===== config.mk =====
export PLATFORM = asap7
export DESIGN_NAME = arbiter4_rr_flat
export DESIGN_NICKNAME = d
export VERILOG_FILES = /design/src/rtl/arbiter4_rr_if.sv /design/src/rtl/arbiter4_rr.sv /design/src/flat_wrapper.sv
export SDC_FILE = /design/constraint.sdc
export NUM_CORES = 1
export LEC_CHECK = 0
export BUFFER_PORTS_ARGS = -buffer_cell BUFx2_ASAP7_75t_R
export CORE_AREA = 1.2 1.2 5.3 5.5
export CORNER = TC
export CTS_BUF_LIST = BUFx4_ASAP7_75t_R
export DETAILED_ROUTE_END_ITERATION = 6
export DIE_AREA = 0 0 6.5 6.7
export PLACE_DENSITY = 0.89
export SLEW_MARGIN = 20
export SYNTH_ARGS = -nofsm -noshare
export SYNTH_HDL_FRONTEND = slang
export SYNTH_SLANG_ARGS = --single-unit

===== constraint.sdc =====
# times in ps, capacitances in fF
create_clock -name clk -period 380 [get_ports clk]
set_input_delay 95 -clock clk [delete_from_list [all_inputs] [get_ports clk]]
set_output_delay 95 -clock clk [all_outputs]
set_load 2 [all_outputs]

===== src/rtl/arbiter4_rr_if.sv =====
// arbiter4_rr_if: request/grant bundle between four requesters and the
// round-robin arbiter. The requester side (master) drives req/done; the
// arbiter side (slave) drives the one-hot grant, encoded index, valid and
// timeout pulse.
interface arbiter4_rr_if;
  logic [3:0] req;
  logic       done;
  logic [3:0] gnt;
  logic       o1;
  logic       o2;
  logic       v;
  logic       tout;

  modport master (
    output req,
    output done,
    input  gnt,
    input  o1,
    input  o2,
    input  v,
    input  tout
  );

  modport slave (
    input  req,
    input  done,
    output gnt,
    output o1,
    output o2,
    output v,
    output tout
  );
endinterface


===== src/rtl/arbiter4_rr.sv =====
// arbiter4_rr: four-requester round-robin arbiter with grant hold.
// A holder keeps the grant until it pulses done or drops its request; on
// release the arbiter re-arbitrates at the same edge with the old holder
// masked, so handovers have no idle cycle. Priority pointer moves to the
// winner+1 after every grant. All outputs decode from registered state.
// Optional feature: define ARB_TIMEOUT_EN to add a hold counter that forces
// a release after MAX_HOLD consecutive grant cycles and pulses tout.
module arbiter4_rr #(
  parameter logic [7:0] MAX_HOLD = 8'd15
) (
  input  logic           clk,
  input  logic           rst_n,
  arbiter4_rr_if.slave   bus
);

  typedef enum logic {
    IDLE  = 1'b0,
    GRANT = 1'b1
  } state_t;

  state_t     state_reg, state_next;
  logic [1:0] ptr_reg, ptr_next;
  logic [1:0] h_reg, h_next;

  logic       rel_normal;
  logic       timeout_hit;
  logic       rel;
  logic [3:0] arb_req;
  logic       win_found;
  logic [1:0] win_idx;

`ifdef ARB_TIMEOUT_EN
  logic [7:0] cnt_reg, cnt_next;
  logic       tout_reg;

  // Forced release once the holder has used up its allowance without
  // releasing on its own; a voluntary release in the same cycle wins.
  always_comb begin
    timeout_hit = 1'b0;
    if (state_reg == GRANT && !rel_normal && cnt_reg == (MAX_HOLD - 8'd1))
      timeout_hit = 1'b1;
  end

  // Hold counter: cleared by each new grant, counts held cycles otherwise.
  always_comb begin
    cnt_next = cnt_reg;
    if (state_reg == IDLE && win_found)
      cnt_next = 8'd0;
    else if (state_reg == GRANT && rel && win_found)
      cnt_next = 8'd0;
    else if (state_reg == GRANT && !rel)
      cnt_next = cnt_reg + 8'd1;
    else if (state_next == IDLE)
      cnt_next = 8'd0;
  end

  // Counter and timeout pulse registers.
  always_ff @(posedge clk or negedge rst_n) begin
    if (!rst_n) begin
      cnt_reg  <= 8'd0;
      tout_reg <= 1'b0;
    end else begin
      cnt_reg  <= cnt_next;
      tout_reg <= timeout_hit;
    end
  end

  assign bus.tout = tout_reg;
`else
  // Without the timeout feature the parameter has no effect.
  logic unused_max_hold;
  assign unused_max_hold = ^MAX_HOLD;
  assign timeout_hit     = 1'b0;
  assign bus.tout        = 1'b0;
`endif

  // Release detection and request masking: the outgoing holder is excluded
  // from the decision made at its own release edge.
  always_comb begin
    rel_normal = 1'b0;
    arb_req    = bus.req;
    if (state_reg == GRANT) begin
      rel_normal      = bus.done | ~bus.req[h_reg];
      arb_req[h_reg]  = 1'b0;
    end
  end

  assign rel = rel_normal | timeout_hit;

  // Round-robin search: first asserted request scanning ptr, ptr+1, ...
  always_comb begin
    logic [1:0] idx;
    win_found = 1'b0;
    win_idx   = 2'd0;
    idx       = 2'd0;
    for (int i = 0; i < 4; i++) begin
      idx = ptr_reg + 2'(i);
      if (!win_found && arb_req[idx]) begin
        win_found = 1'b1;
        win_idx   = idx;
      end
    end
  end

  // Next-state logic: grant from IDLE, or hand over / go idle on release.
  always_comb begin
    state_next = state_reg;
    ptr_next   = ptr_reg;
    h_next     = h_reg;
    case (state_reg)
      IDLE: begin
        if (win_found) begin
          state_next = GRANT;
          h_next     = win_idx;
          ptr_next   = win_idx + 2'd1;
        end
      end
      GRANT: begin
        if (rel) begin
          if (win_found) begin
            h_next   = win_idx;
            ptr_next = win_idx + 2'd1;
          end else begin
            state_next = IDLE;
          end
        end
      end
      default: state_next = IDLE;
    endcase
  end

  // State, pointer and holder registers.
  always_ff @(posedge clk or negedge rst_n) begin
    if (!rst_n) begin
      state_reg <= IDLE;
      ptr_reg   <= 2'd0;
      h_reg     <= 2'd0;
    end else begin
      state_reg <= state_next;
      ptr_reg   <= ptr_next;
      h_reg     <= h_next;
    end
  end

  // Output decode from registered state only.
  assign bus.v  = (state_reg == GRANT);
  assign bus.o1 = bus.v & h_reg[1];
  assign bus.o2 = bus.v & h_reg[0];

  generate
    for (genvar gi = 0; gi < 4; gi++) begin : g_gnt
      assign bus.gnt[gi] = bus.v & (h_reg == 2'(gi));
    end
  endgenerate

endmodule


===== src/flat_wrapper.sv =====
// flat-port wrapper written by rule: the top's interface ports become plain ports
module arbiter4_rr_flat 
#(
  parameter logic [7:0] MAX_HOLD = 8'd15
)
  (clk, rst_n, bus_req, bus_done, bus_gnt, bus_o1, bus_o2, bus_v, bus_tout);
  arbiter4_rr_if bus_i ();
  input  logic clk;
  input  logic rst_n;
  input wire logic [$bits(bus_i.req)-1:0] bus_req;
  input wire logic [$bits(bus_i.done)-1:0] bus_done;
  output wire logic [$bits(bus_i.gnt)-1:0] bus_gnt;
  output wire logic [$bits(bus_i.o1)-1:0] bus_o1;
  output wire logic [$bits(bus_i.o2)-1:0] bus_o2;
  output wire logic [$bits(bus_i.v)-1:0] bus_v;
  output wire logic [$bits(bus_i.tout)-1:0] bus_tout;
  assign bus_i.req = bus_req;
  assign bus_i.done = bus_done;
  assign bus_gnt = bus_i.gnt;
  assign bus_o1 = bus_i.o1;
  assign bus_o2 = bus_i.o2;
  assign bus_v = bus_i.v;
  assign bus_tout = bus_i.tout;
  arbiter4_rr #(.MAX_HOLD(MAX_HOLD)) u_core (.clk(clk), .rst_n(rst_n), .bus(bus_i));
endmodule

==> results.md, run 1 <==
Timing:
- The final setup TNS is 0 ps.
- The final critical path time including I/O delays and setup is 341 ps.
- The final hold violation count was 0.
- The final worst-path cycle share is approximately nine tenths.
- The worst hold margin is about 43 ps.
- Timing would allow up to about 2900 MHz.
- The final setup violation count is 0.
- For the final database, setup skew stands at about 0.9 ps.
- At the pin with the least slew margin, the transition time is around 67 ps.
- In this run the tightest slew margin relative to its limit is around 80%.
- The final number of max-transition violations came to 0.
- Setup repair after global routing left no endpoint under its margin.

Route:
- Dividing the detail-routed via count by the number of cells gives ~5.5.
- The length of the first detailed-routing pass in iterations is 3.
- After detailed routing, the average wire length per cell comes to around 1.3 microns.
- After detailed routing, the number of remaining DRC violations is 0.
- In this run, the number of DRC markers left after iteration 0 of detailed routing was 24.
- Once detail routing completed, the nets flagged for antenna violations numbered 0.
- The total detailed-routing wirelength is 163 microns.
- The via count is 687.

Global route:
- The number of global-route vias before repair is 679.
- The first-pass GRT wire length is approximately 290 microns.
- Entering global routing, the biggest net connects 11 pins.
- Global routing used under 10% of the available tracks.
- The global route total overflow is 0.

Power and ir drop:
- The leakage component of the power is between 0.007 and 0.008 uW.
- The ratio of total power to cell area is between 20000 and 25000 nW/um^2.
- The worst-case IR drop observed on VDD is a little under 6 mV.

Synthesis:
- The most used flip-flop cell after synthesis is DFFASRHQNx1.
- Synthesis inferred 5 register bits.
- The synthesized cell area is roughly 8.7 sq um.
- A synthesized cell averages ~0.12 sq um.
- In the synthesized netlist, the cells that appear most often are NAND2x1, INVx1, AO21x1.
- The distinct cell type count of the synthesized netlist is 27.
- The share of the synthesized area in the top cell type is between 20 and 25%.
- Synthesis produced 75 cells.
- Counting flops with an async set or reset pin after synthesis yields a share of 100%.
- For this run, the number of Yosys warnings is 1.
- The leading cell type by number of instances after synthesis is NAND2x1.
- The share of the Yosys chip area taken by registers is a little over a fifth.
- The synthesized design spends more area on one cell type than any other, namely DFFASRHQNx1.
- In the post-synthesis netlist, the biggest area contributors are DFFASRHQNx1, NAND2x1, AO21x1.

Clocking:
- The clock insertion delay at the later pin of the skew report is 45 ps.
- The register clock-pin slew on the reported worst setup and hold paths is 11 ps.
- The H-tree depth reported by CTS is 1.
- The number of clock buffers added by TritonCTS is 3.
- The root cell of the clock tree is BUFx4.
- The clock passes through at most 2 buffers.
- TritonCTS built the clock tree.
- Hold repair after CTS inserted 0 buffers.
- The clock sink count is 5.
- The post-cts resize count is 0.
- Once the clock tree was built, the setup fixing pass inserted 0 buffers.

Floorplanning:
- The height of the chip is 6.70 microns.
- The die footprint is about 44 sq um.
- The count of pins on the block boundary is 15.
- From left edge to right edge, the die measures roughly 6.5 microns.
- The floorplan has 15 rows.
- The total area inside the core boundary comes to 16.4 sq um.
- Once the floorplan was initialized, standard cells occupied 53.2% of the core.

Setup path:
- The classification of the worst setup path is flip-flop to flip-flop.
- The worst setup path is launched from a flip-flop.
- The flop-to-flop setup slack is between 30 and 40 ps.
- Along the worst path, the maximum fanout reaches 5.
- STA puts the critical path data required time at 408 ps.
- The nature of the critical path endpoint is a flip-flop.
- In this run the critical register-to-register path is captured at u_core.ptr_reg[1].
- The data arrival time of the critical path is 368 ps.
- Measured in cells, the most critical reg-to-reg path has a length of 7.
- The startpoint identified for the worst register-to-register timing path is u_core.bus.v.

Status:
- The flow ran to the end, and the final reports show no timing, DRC or antenna violations.

Place:
- Port buffering added 13 buffers.
- The congestion estimate from routability-driven global placement came to ~0.52.
- The HPWL reported at the end of detailed placement is 138 microns.

Cells and area:
- The end-of-flow core utilization is 65.2%.
- The total inserted antenna cells is 0.
- The area overhead of the layout relative to synthesis is 22.4%.
- The number of nets in the layout is 102.
- Of the cells placed in the final design, the portion with a size suffix greater than 1 is around 44%.

Run:
- The count of max-cap constraint violations is 0.

Hold path:
- The tightest min-delay check is of the primary input to async pin type.
==> through the flow <==
stage	power (uW)	instance area [sq um]	instances	setup WS, ps
after floorplan	204	8.91	79	58.1
after global placement	217	10.3	120	31.7
after detailed placement	220	10.3	120	30.9
after CTS	245	10.7	124	41.4
after global routing	257	10.7	124	33.7
final	245	10.7	124	39.3
==> cell type report <==
type                            instances  area (sq um)
Fill cell                             103          5.72
Multi-Input combinational cell         54          5.63
Sequential cell                         5          1.90
Timing Repair Buffer                   16          1.21
Tap cell                               30         0.875
Clock buffer                            4         0.408
Inverter                                9         0.408
Tie cell                                6         0.262
==> worst max-delay path, stage by stage (launching register included) <==
cell	delay, ps
DFFASRHQNx1	83
OR3x1	45
AND3x1	23
OR2x2	28
OR4x2	55
AND5x1	32
XOR2x2	35
OA21x2	20
==> layer usage <==
layer  part of all wire (%)  wire, microns  track usage [%]  up-vias
M3                       50             81             10.7       38
M4                      8.6             14             1.36        8
M5                      1.8              3             2.06        0
M1                        -              -                -      286
M7                        0              0                0        -
M2                       39             63             11.5      355
M6                        0              0                0        0
==> cell families (layout without fill, tap and decap cells) <==
group                     after synthesis  after routing  synth area share [%]
other                                   2              6                  1.00
DFF                                     5              5                  21.7
xor gates and xnor gates                1              1                  1.84
buffers and inverters                  14             29                  12.9
AOI/OAI and AO/OA                      24             24                  31.1
and+or+nand+nor                        29             29                  31.6
==> power by group <==
part	total [uW]	switching, uW	internal, uW	leakage [uW]
clock	24.9	6.29	18.6	0.000477
sequential	40.8	11.5	29.4	0.000927
combinational	179	91.0	88.1	0.00598
==> placed cells by master, fill, tap and decap left out, drive strengths merged <==
| cell type | instances |
|---|---|
| AOI211 | 1 |
| AOI21 | 3 |
| AND2 | 3 |
| OAI21 | 2 |
| OA211 | 3 |
| BUF | 20 |
| TIELO | 1 |
| OA33 | 1 |
| NOR2 | 3 |
| AO31 | 1 |
| INV | 9 |
| OR2 | 2 |
| OR4 | 2 |
| OR3 | 2 |
| XOR2 | 1 |
| TIEHI | 5 |
| AO21 | 7 |
| OA21 | 6 |
| AND5 | 1 |
| DFFASRHQN | 5 |
| NAND2 | 11 |
| AND3 | 4 |
| NAND3 | 1 |
==> how the worst max path moves through the flow <==
stage	from	endpoint	slack (ps)	depth (start not counted)
6_report	u_core.bus.v	u_core.ptr_reg[1]	39	7
5_1_grt	u_core.bus.v	u_core.ptr_reg[1]	34	7
4_1_cts	u_core.bus.v	u_core.ptr_reg[1]	41	7
3_5_place_dp	bus_req[0]	u_core.ptr_reg[1]	31	8
3_3_place_gp	bus_req[0]	u_core.ptr_reg[1]	32	8
2_1_floorplan	u_core.bus.v	u_core.ptr_reg[1]	58	7
Note: power is estimated with default switching activity, not from simulation.
==> inputs of run 2 (changes only) <==
--- a/config.mk
+++ b/config.mk
@@ -6,12 +6,13 @@
 export NUM_CORES = 1
 export LEC_CHECK = 0
 export BUFFER_PORTS_ARGS = -buffer_cell BUFx2_ASAP7_75t_R
-export CORE_AREA = 1.2 1.2 5.3 5.5
+export CORE_MARGIN = 1.2
+export CORE_UTILIZATION = 40
 export CORNER = TC
 export CTS_BUF_LIST = BUFx4_ASAP7_75t_R
 export DETAILED_ROUTE_END_ITERATION = 6
-export DIE_AREA = 0 0 6.5 6.7
-export PLACE_DENSITY = 0.89
+export HOLD_SLACK_MARGIN = 6.0
+export PLACE_DENSITY = 0.61
 export SLEW_MARGIN = 20
 export SYNTH_ARGS = -nofsm -noshare
 export SYNTH_HDL_FRONTEND = slang
==> results.md, run 2 (synthesis gave the netlist of run 1 again) <==
Status:
- The run finished with clean final reports.

Route:
- The length of the first detailed-routing pass in iterations is 3 (unchanged).
- The mean routed wirelength per cell is 1.34 microns (+1.8%).
- The M2 wire length is 64 microns (+1.6%).
- The total detailed-routing wirelength was 170 microns (+4.3%).
- The initial detailed-routing violation count is 14 (-42%).
- The post-detailed-route DRC marker count was 0 (unchanged).
- The remaining antenna violation count after routing is 0 (unchanged).
- The via count is 682 (-0.73%).
- The routed length on M4 is 12 microns (-14%).
- The mean number of vias per cell is 5.37 (-3.1%).
- The M3 wire length is 86 microns (+6.2%).

Cells and area:
- Relative to the synthesized area, the layout overhead comes to 24.0%.
- The number of nets in the layout came to 103 (+0.98%).
- The share of final-layout standard cells stronger than drive strength 1 is 44.2% (+0.59 points).
- The library cell used most frequently in the layout, excluding fill and tap cells, is BUFx2.
- The end-of-flow core utilization is 54.6% (-11 points).
- The total inserted antenna cells is 0 (unchanged).
- In the layout the commonest cells are BUFx2, NAND2x1, INVx1, AO21x1, OA21x2.
- The post-route standard cell area excluding fillers came to 10.8 sq um (+1.4%).

Timing:
- The final setup TNS is 0 ps (unchanged).
- The slew at the pin closest to its max-slew limit was 66.5 ps (-0.561 ps).
- The final number of max-transition violations is 0 (unchanged).
- The clock skew was 0.855 ps (-0.0236 ps).
- The peak clock frequency supported by timing was 2940 MHz (+0.14%).
- Setup repair after global routing left no endpoint under its margin.
- The headroom to the max-slew limit is 79.2% (+0.18 points).
- The final hold violation count was 0 (unchanged).
- The worst hold margin is 43.3 ps (+0.189 ps).
- The final worst-path cycle share was 89.5% (-0.13 points).
- The final setup violation count is 0 (unchanged).
- The final critical path time including I/O delays and setup is 340 ps (-0.490 ps).

Power and ir drop:
- The maximum resistive drop on vdd is 5.55 mV (-6.9%).
- The ratio of total power to cell area is 22800 nW/um^2 (-0.49%).
- The leakage component of the power is 0.00749 uW (+1.4%).
- The total chip power was 247 uW (+0.87%).

Global route:
- The overall routing resource usage is 4.50% (-0.79 points).
- The global route total overflow is 0 (unchanged).
- The maximum number of pins on one net before global-route repair was 9 (-2).
- The first-pass GRT wire length is 292 microns (+2.1%).
- The number of global-route vias before repair is 696 (+2.5%).

Setup path:
- The data arrival time of the critical path came to 368 ps (about the same).
- The required time at the endpoint of the critical path is 407 ps (about the same).
- The worst setup path is launched from a flip-flop.
- In this run the critical register-to-register path is captured at u_core.ptr_reg[1].
- The worst register-to-register path begins at u_core.bus.v.
- The critical path is of the flip-flop to flip-flop type.
- The flop-to-flop setup slack is 40 ps (about the same).
- The nature of the critical path endpoint is a flip-flop.
- The depth of the worst register-to-register path is 7 (unchanged).
- The highest net fanout along the worst path is 5 (unchanged).

Clocking:
- The register clock-pin slew on the reported worst setup and hold paths is 11 ps (about the same).
- The root cell of the clock tree is BUFx4.
- The clock sink count came to 5 (unchanged).
- The hold buffer count at cts is 0 (unchanged).
- The post-cts resize count is 0 (unchanged).
- The number of buffers added by the clock tree synthesis step is 3 (unchanged).
- The number of buffers on the longest clock path came to 2 (unchanged).
- TritonCTS built the clock tree.
- The setup fix buffers added after clock tree synthesis was 0 (unchanged).
- The clock insertion delay at the later pin of the skew report was 44 ps (about the same).
- The H-tree depth reported by CTS is 1 (unchanged).

Floorplanning:
- The height of the chip is 7.07 microns (+5.6%).
- The count of standard-cell rows is 16 (+1).
- The count of pins on the block boundary is 15 (unchanged).
- The core region area came to 19.8 sq um (+21%).
- The starting density of the core is 44.0% (-9.2 points).
- The horizontal extent of the die is 7.07 microns (+8.8%).
- The die footprint is 50.0 sq um (+15%).

Run:
- The count of max-cap constraint violations came to 0 (unchanged).

Place:
- The number of buffers inserted by port buffering is 13 (unchanged).
- The post-placement cell area is 10.4 sq um (+1.4%).
- The final weighted congestion of routability-driven global placement came to 0.490 (-6.6%).
- The HPWL reported at the end of detailed placement was 149 microns (+8.1%).

Hold path:
- The path category of the worst min-delay check is primary input to async pin.
[run 2: cell count changes in the layout (fill, tap and decap cells not counted), sizes merged]
cell and change:
BUF +1
[run 2: per-layer routing]
metal / share of wire [%] / GRT usage (%) / vias up
M1: - / - / 288
M2: 38 / 9.50 / 355
M3: 51 / 9.00 / 29
M4: 7.1 / 1.50 / 10
M5: 4.1 / 1.88 / 0
M6: 0 / 0 / 0
M7: 0 / 0 / -
[run 2: worst max path at each step]
stage	to	slack, ps	startpoint	cells past startpoint
final	u_core.ptr_reg[1]	40	u_core.bus.v	7
after global placement	u_core.ptr_reg[1]	36	bus_req[0]	8
after floorplan	u_core.ptr_reg[1]	58	u_core.bus.v	7
after CTS	u_core.ptr_reg[1]	41	u_core.bus.v	7
after global routing	u_core.ptr_reg[1]	30	u_core.bus.v	7
after detailed placement	u_core.ptr_reg[1]	33	bus_req[0]	8
[run 2: layout make-up]
cell class	count	area [sq um]
sequential	5	1.90
clock buffer	4	0.408
timing repair buffer	17	1.30
inverter	9	0.408
tie	6	0.262
multi-input combinational	54	5.63
fill	131	9.00
tap	32	0.933
[run 2: through the flow]
step	setup slack [ps]	std cells
floorplan	58.1	79
global placement	35.9	123
detailed placement	32.9	123
CTS	41.5	127
global route	30.4	127
finish	39.8	127
[run 2: power by group]
group | switching [uW] | internal [uW] | leakage [uW] | total, uW
combinational | 90.4 | 90.0 | 0.00608 | 180
sequential | 12.5 | 29.4 | 0.000927 | 41.9
clock | 6.03 | 18.6 | 0.000477 | 24.6
total | 109 | 138 | 0.00749 | 247
[run 2: critical path, cell delays in order (launching register included)]
cell and delay, ps:
DFFASRHQNx1 83, OR3x1 45, AND3x1 23, OR2x2 28, OR4x2 55, AND5x1 32
XOR2x2 35, OA21x2 20
==> inputs of run 3 (changes only) <==
==> constraint.sdc (replaced) <==
# times in ps, capacitances in fF
create_clock -name clk -period 397 [get_ports clk]
set_input_delay 99.25 -clock clk [delete_from_list [all_inputs] [get_ports clk]]
set_output_delay 99.25 -clock clk [all_outputs]
set_load 2 [all_outputs]
==> results.md, run 3 (synthesis gave the netlist of run 1 again) <==
Cells and area:
- The filler cell count in the final layout is 138 (+5.3%).
- The share of final-layout standard cells stronger than drive strength 1 is 43.0% (-1.2 points).
- The final cell count without fillers is 125 (-1.6%).
- The area growth from synthesis to layout is 22.0%.
- In the layout the commonest cells are BUFx2, NAND2x1, INVx1, AO21x1, OA21x2.
- The post-route standard cell area excluding fillers was 10.7 sq um (-1.6%).
- The total inserted antenna cells is 0 (unchanged).
- The number of nets in the layout is 101 (-1.9%).
- The most frequent standard cell in the layout excluding fill and tap cells is BUFx2.

Route:
- The mean number of vias per cell was 5.71 (+6.4%).
- The mean routed wirelength per cell was 1.31 microns (-2.0%).
- The initial detailed-routing violation count is 8 (-6).
- The length of the first detailed-routing pass in iterations was 2 (-1).
- The via count is 714 (+4.7%).
- The remaining antenna violation count after routing is 0 (unchanged).
- The post-detailed-route DRC marker count was 0 (unchanged).
- The total detailed-routing wirelength was 164 microns (-3.5%).

Setup path:
- By startpoint and endpoint, the worst setup path is classified as flip-flop to flip-flop.
- STA classifies the critical path startpoint as a flip-flop.
- The required time at the endpoint of the critical path is 425 ps (+18 ps).
- The worst register-to-register path begins at u_core.h_reg[1].
- The launch point of the critical path is u_core.h_reg[1].
- The buffers plus inverters on the worst setup path is 0 (unchanged).
- The data arrival time of the critical path came to 369 ps (about the same).
- The largest incremental delay on the critical path is 86 ps (+3 ps).
- Broken down by cell family, the worst path's largest delay share belongs to simple AND/OR/NAND/NOR gates.
- The highest net fanout along the worst path is 9 (+4).
- Walking the worst path, the cells encountered are OR3x1, AND3x1, OR2x2, OR4x2, AND5x1, XOR2x2, OA21x2.
- The nature of the critical path endpoint is a flip-flop.
- Among all stages on the critical path, the largest delay is contributed by DFFASRHQNx1.

Global route:
- The global routing M2 resource utilization is 9.07% (-0.43 points).
- The global-route track usage on M4 was 1.17% (-0.33 points).
- The maximum number of pins on one net before global-route repair is 10 (+1).
- The busiest layer in global routing is M2.
- The overall routing resource usage is 4.37% (-0.13 points).
- The global route total overflow is 0 (unchanged).
- The M3 routing resource usage after global routing is 7.98% (-1.0 points).
- The number of global-route vias before repair is 614 (-12%).
- The first-pass GRT wire length came to 271 microns (-7.2%).

Timing:
- The final critical path time including I/O delays and setup is 341 ps (+0.537 ps).
- The final setup violation count came to 0 (unchanged).
- The final number of max-transition violations is 0 (unchanged).
- The slew at the pin closest to its max-slew limit is 74.0 ps (+7.50 ps).
- Setup repair after global routing left no endpoint under its margin.
- The final hold violation count is 0 (unchanged).
- The worst hold margin is 46.7 ps (+3.35 ps).
- The final worst-path cycle share is 85.8% (-3.7 points).
- The clock skew is 1.17 ps (+0.315 ps).
- The headroom to the max-slew limit is 76.9% (-2.3 points).
- The peak clock frequency supported by timing is 2930 MHz (-0.16%).
- The final setup TNS came to 0 ps (unchanged).

Power and ir drop:
- The leakage component of the power is 0.00728 uW (-2.7%).
- The maximum resistive drop on vdd is 5.57 mV (+0.34%).
- The ratio of total power to cell area came to 21800 nW/um^2 (-4.4%).
- The total chip power is 232 uW (-6.0%).

Status:
- The run finished with clean final reports.

Place:
- The final weighted congestion of routability-driven global placement is 0.486 (-0.76%).
- The placed cell count is 121 (-1.6%).
- The HPWL reported at the end of detailed placement is 140 microns (-5.9%).
- The number of buffers inserted by port buffering came to 13 (unchanged).
- The post-placement cell area is 10.2 sq um (-1.7%).

Clocking:
- The post-cts resize count is 0 (unchanged).
- The clock sink count is 5 (unchanged).
- The root buffer cell chosen for the clock tree is BUFx4.
- The clock insertion delay at the later pin of the skew report is 45 ps (about the same).
- The H-tree depth reported by CTS was 1 (unchanged).
- The hold buffer count at cts came to 0 (unchanged).
- The setup fix buffers added after clock tree synthesis is 0 (unchanged).
- The register clock-pin slew on the reported worst setup and hold paths is 11 ps (about the same).
- The number of buffers added by the clock tree synthesis step was 3 (unchanged).
- The clock tree from TritonCTS is built.
- The number of buffers on the longest clock path is 2 (unchanged).

Floorplanning:
- The count of standard-cell rows is 16 (unchanged).
- The core region area is 19.8 sq um (unchanged).
- The horizontal extent of the die came to 7.07 microns (unchanged).
- The count of pins on the block boundary came to 15 (unchanged).
- The starting density of the core is 44.0% (unchanged).
- The die footprint is 50.0 sq um (unchanged).
- The height of the chip was 7.07 microns (unchanged).

Run:
- The count of max-cap constraint violations was 0 (unchanged).

Hold path:
- The path category of the worst min-delay check is primary input to async pin.
-- run 3: cell types whose count changed in the layout (fill, tap and decap cells not counted), sizes merged --
cell	previous run	this run
BUF	21	19
-- run 3: metal layers --
metal | up-vias | wire [microns]
M1 | 284 | -
M2 | 374 | 63
M3 | 40 | 76
M5 | 0 | 11
M7 | - | 0
M4 | 16 | 13
M6 | 0 | 0
-- run 3: worst paths after layout --
| path | to | slack, ps | cells after the start |
|---|---|---|---|
| max reg2reg | u_core.ptr_reg[1] | 56 | 7 |
| min in group clk | u_core.bus.v | 86 | 3 |
| max in group asynchronous | u_core.h_reg[0] | 337 | 1 |
| min | u_core.ptr_reg[0] | 47 | 1 |
| min reg2reg | u_core.h_reg[0] | 102 | 2 |
| max | u_core.ptr_reg[1] | 56 | 7 |
-- run 3: through the flow --
stage	setup slack [ps]	utilization, %
after floorplan	75.1	-
after global placement	47.4	51.7
after detailed placement	45.4	51.7
after CTS	58.2	53.8
after global routing	49.4	53.8
final	56.3	53.8
-- run 3: layout make-up --
cell class / count / area (sq um) / area share, %
multi-input combinational: 54 / 5.63 / 52.8
sequential: 5 / 1.90 / 17.8
timing repair buffer: 15 / 1.12 / 10.5
tap: 32 / 0.933 / 8.76
clock buffer: 4 / 0.408 / 3.83
inverter: 9 / 0.408 / 3.83
tie: 6 / 0.262 / 2.46
-- run 3: worst register-to-register path: cells and delay by family (launching register included) --
kind	cells	stage delay, ps
simple gates	5	183
xor+xnor	1	36
compound gates	1	20
flops	1	86
-- run 3: report_power, final --
| part | internal, uW | switching [uW] |
|---|---|---|
| sequential | 28.2 | 14.4 |
| combinational | 82.4 | 83.1 |
| clock | 17.8 | 6.27 |
| total | 128 | 104 |
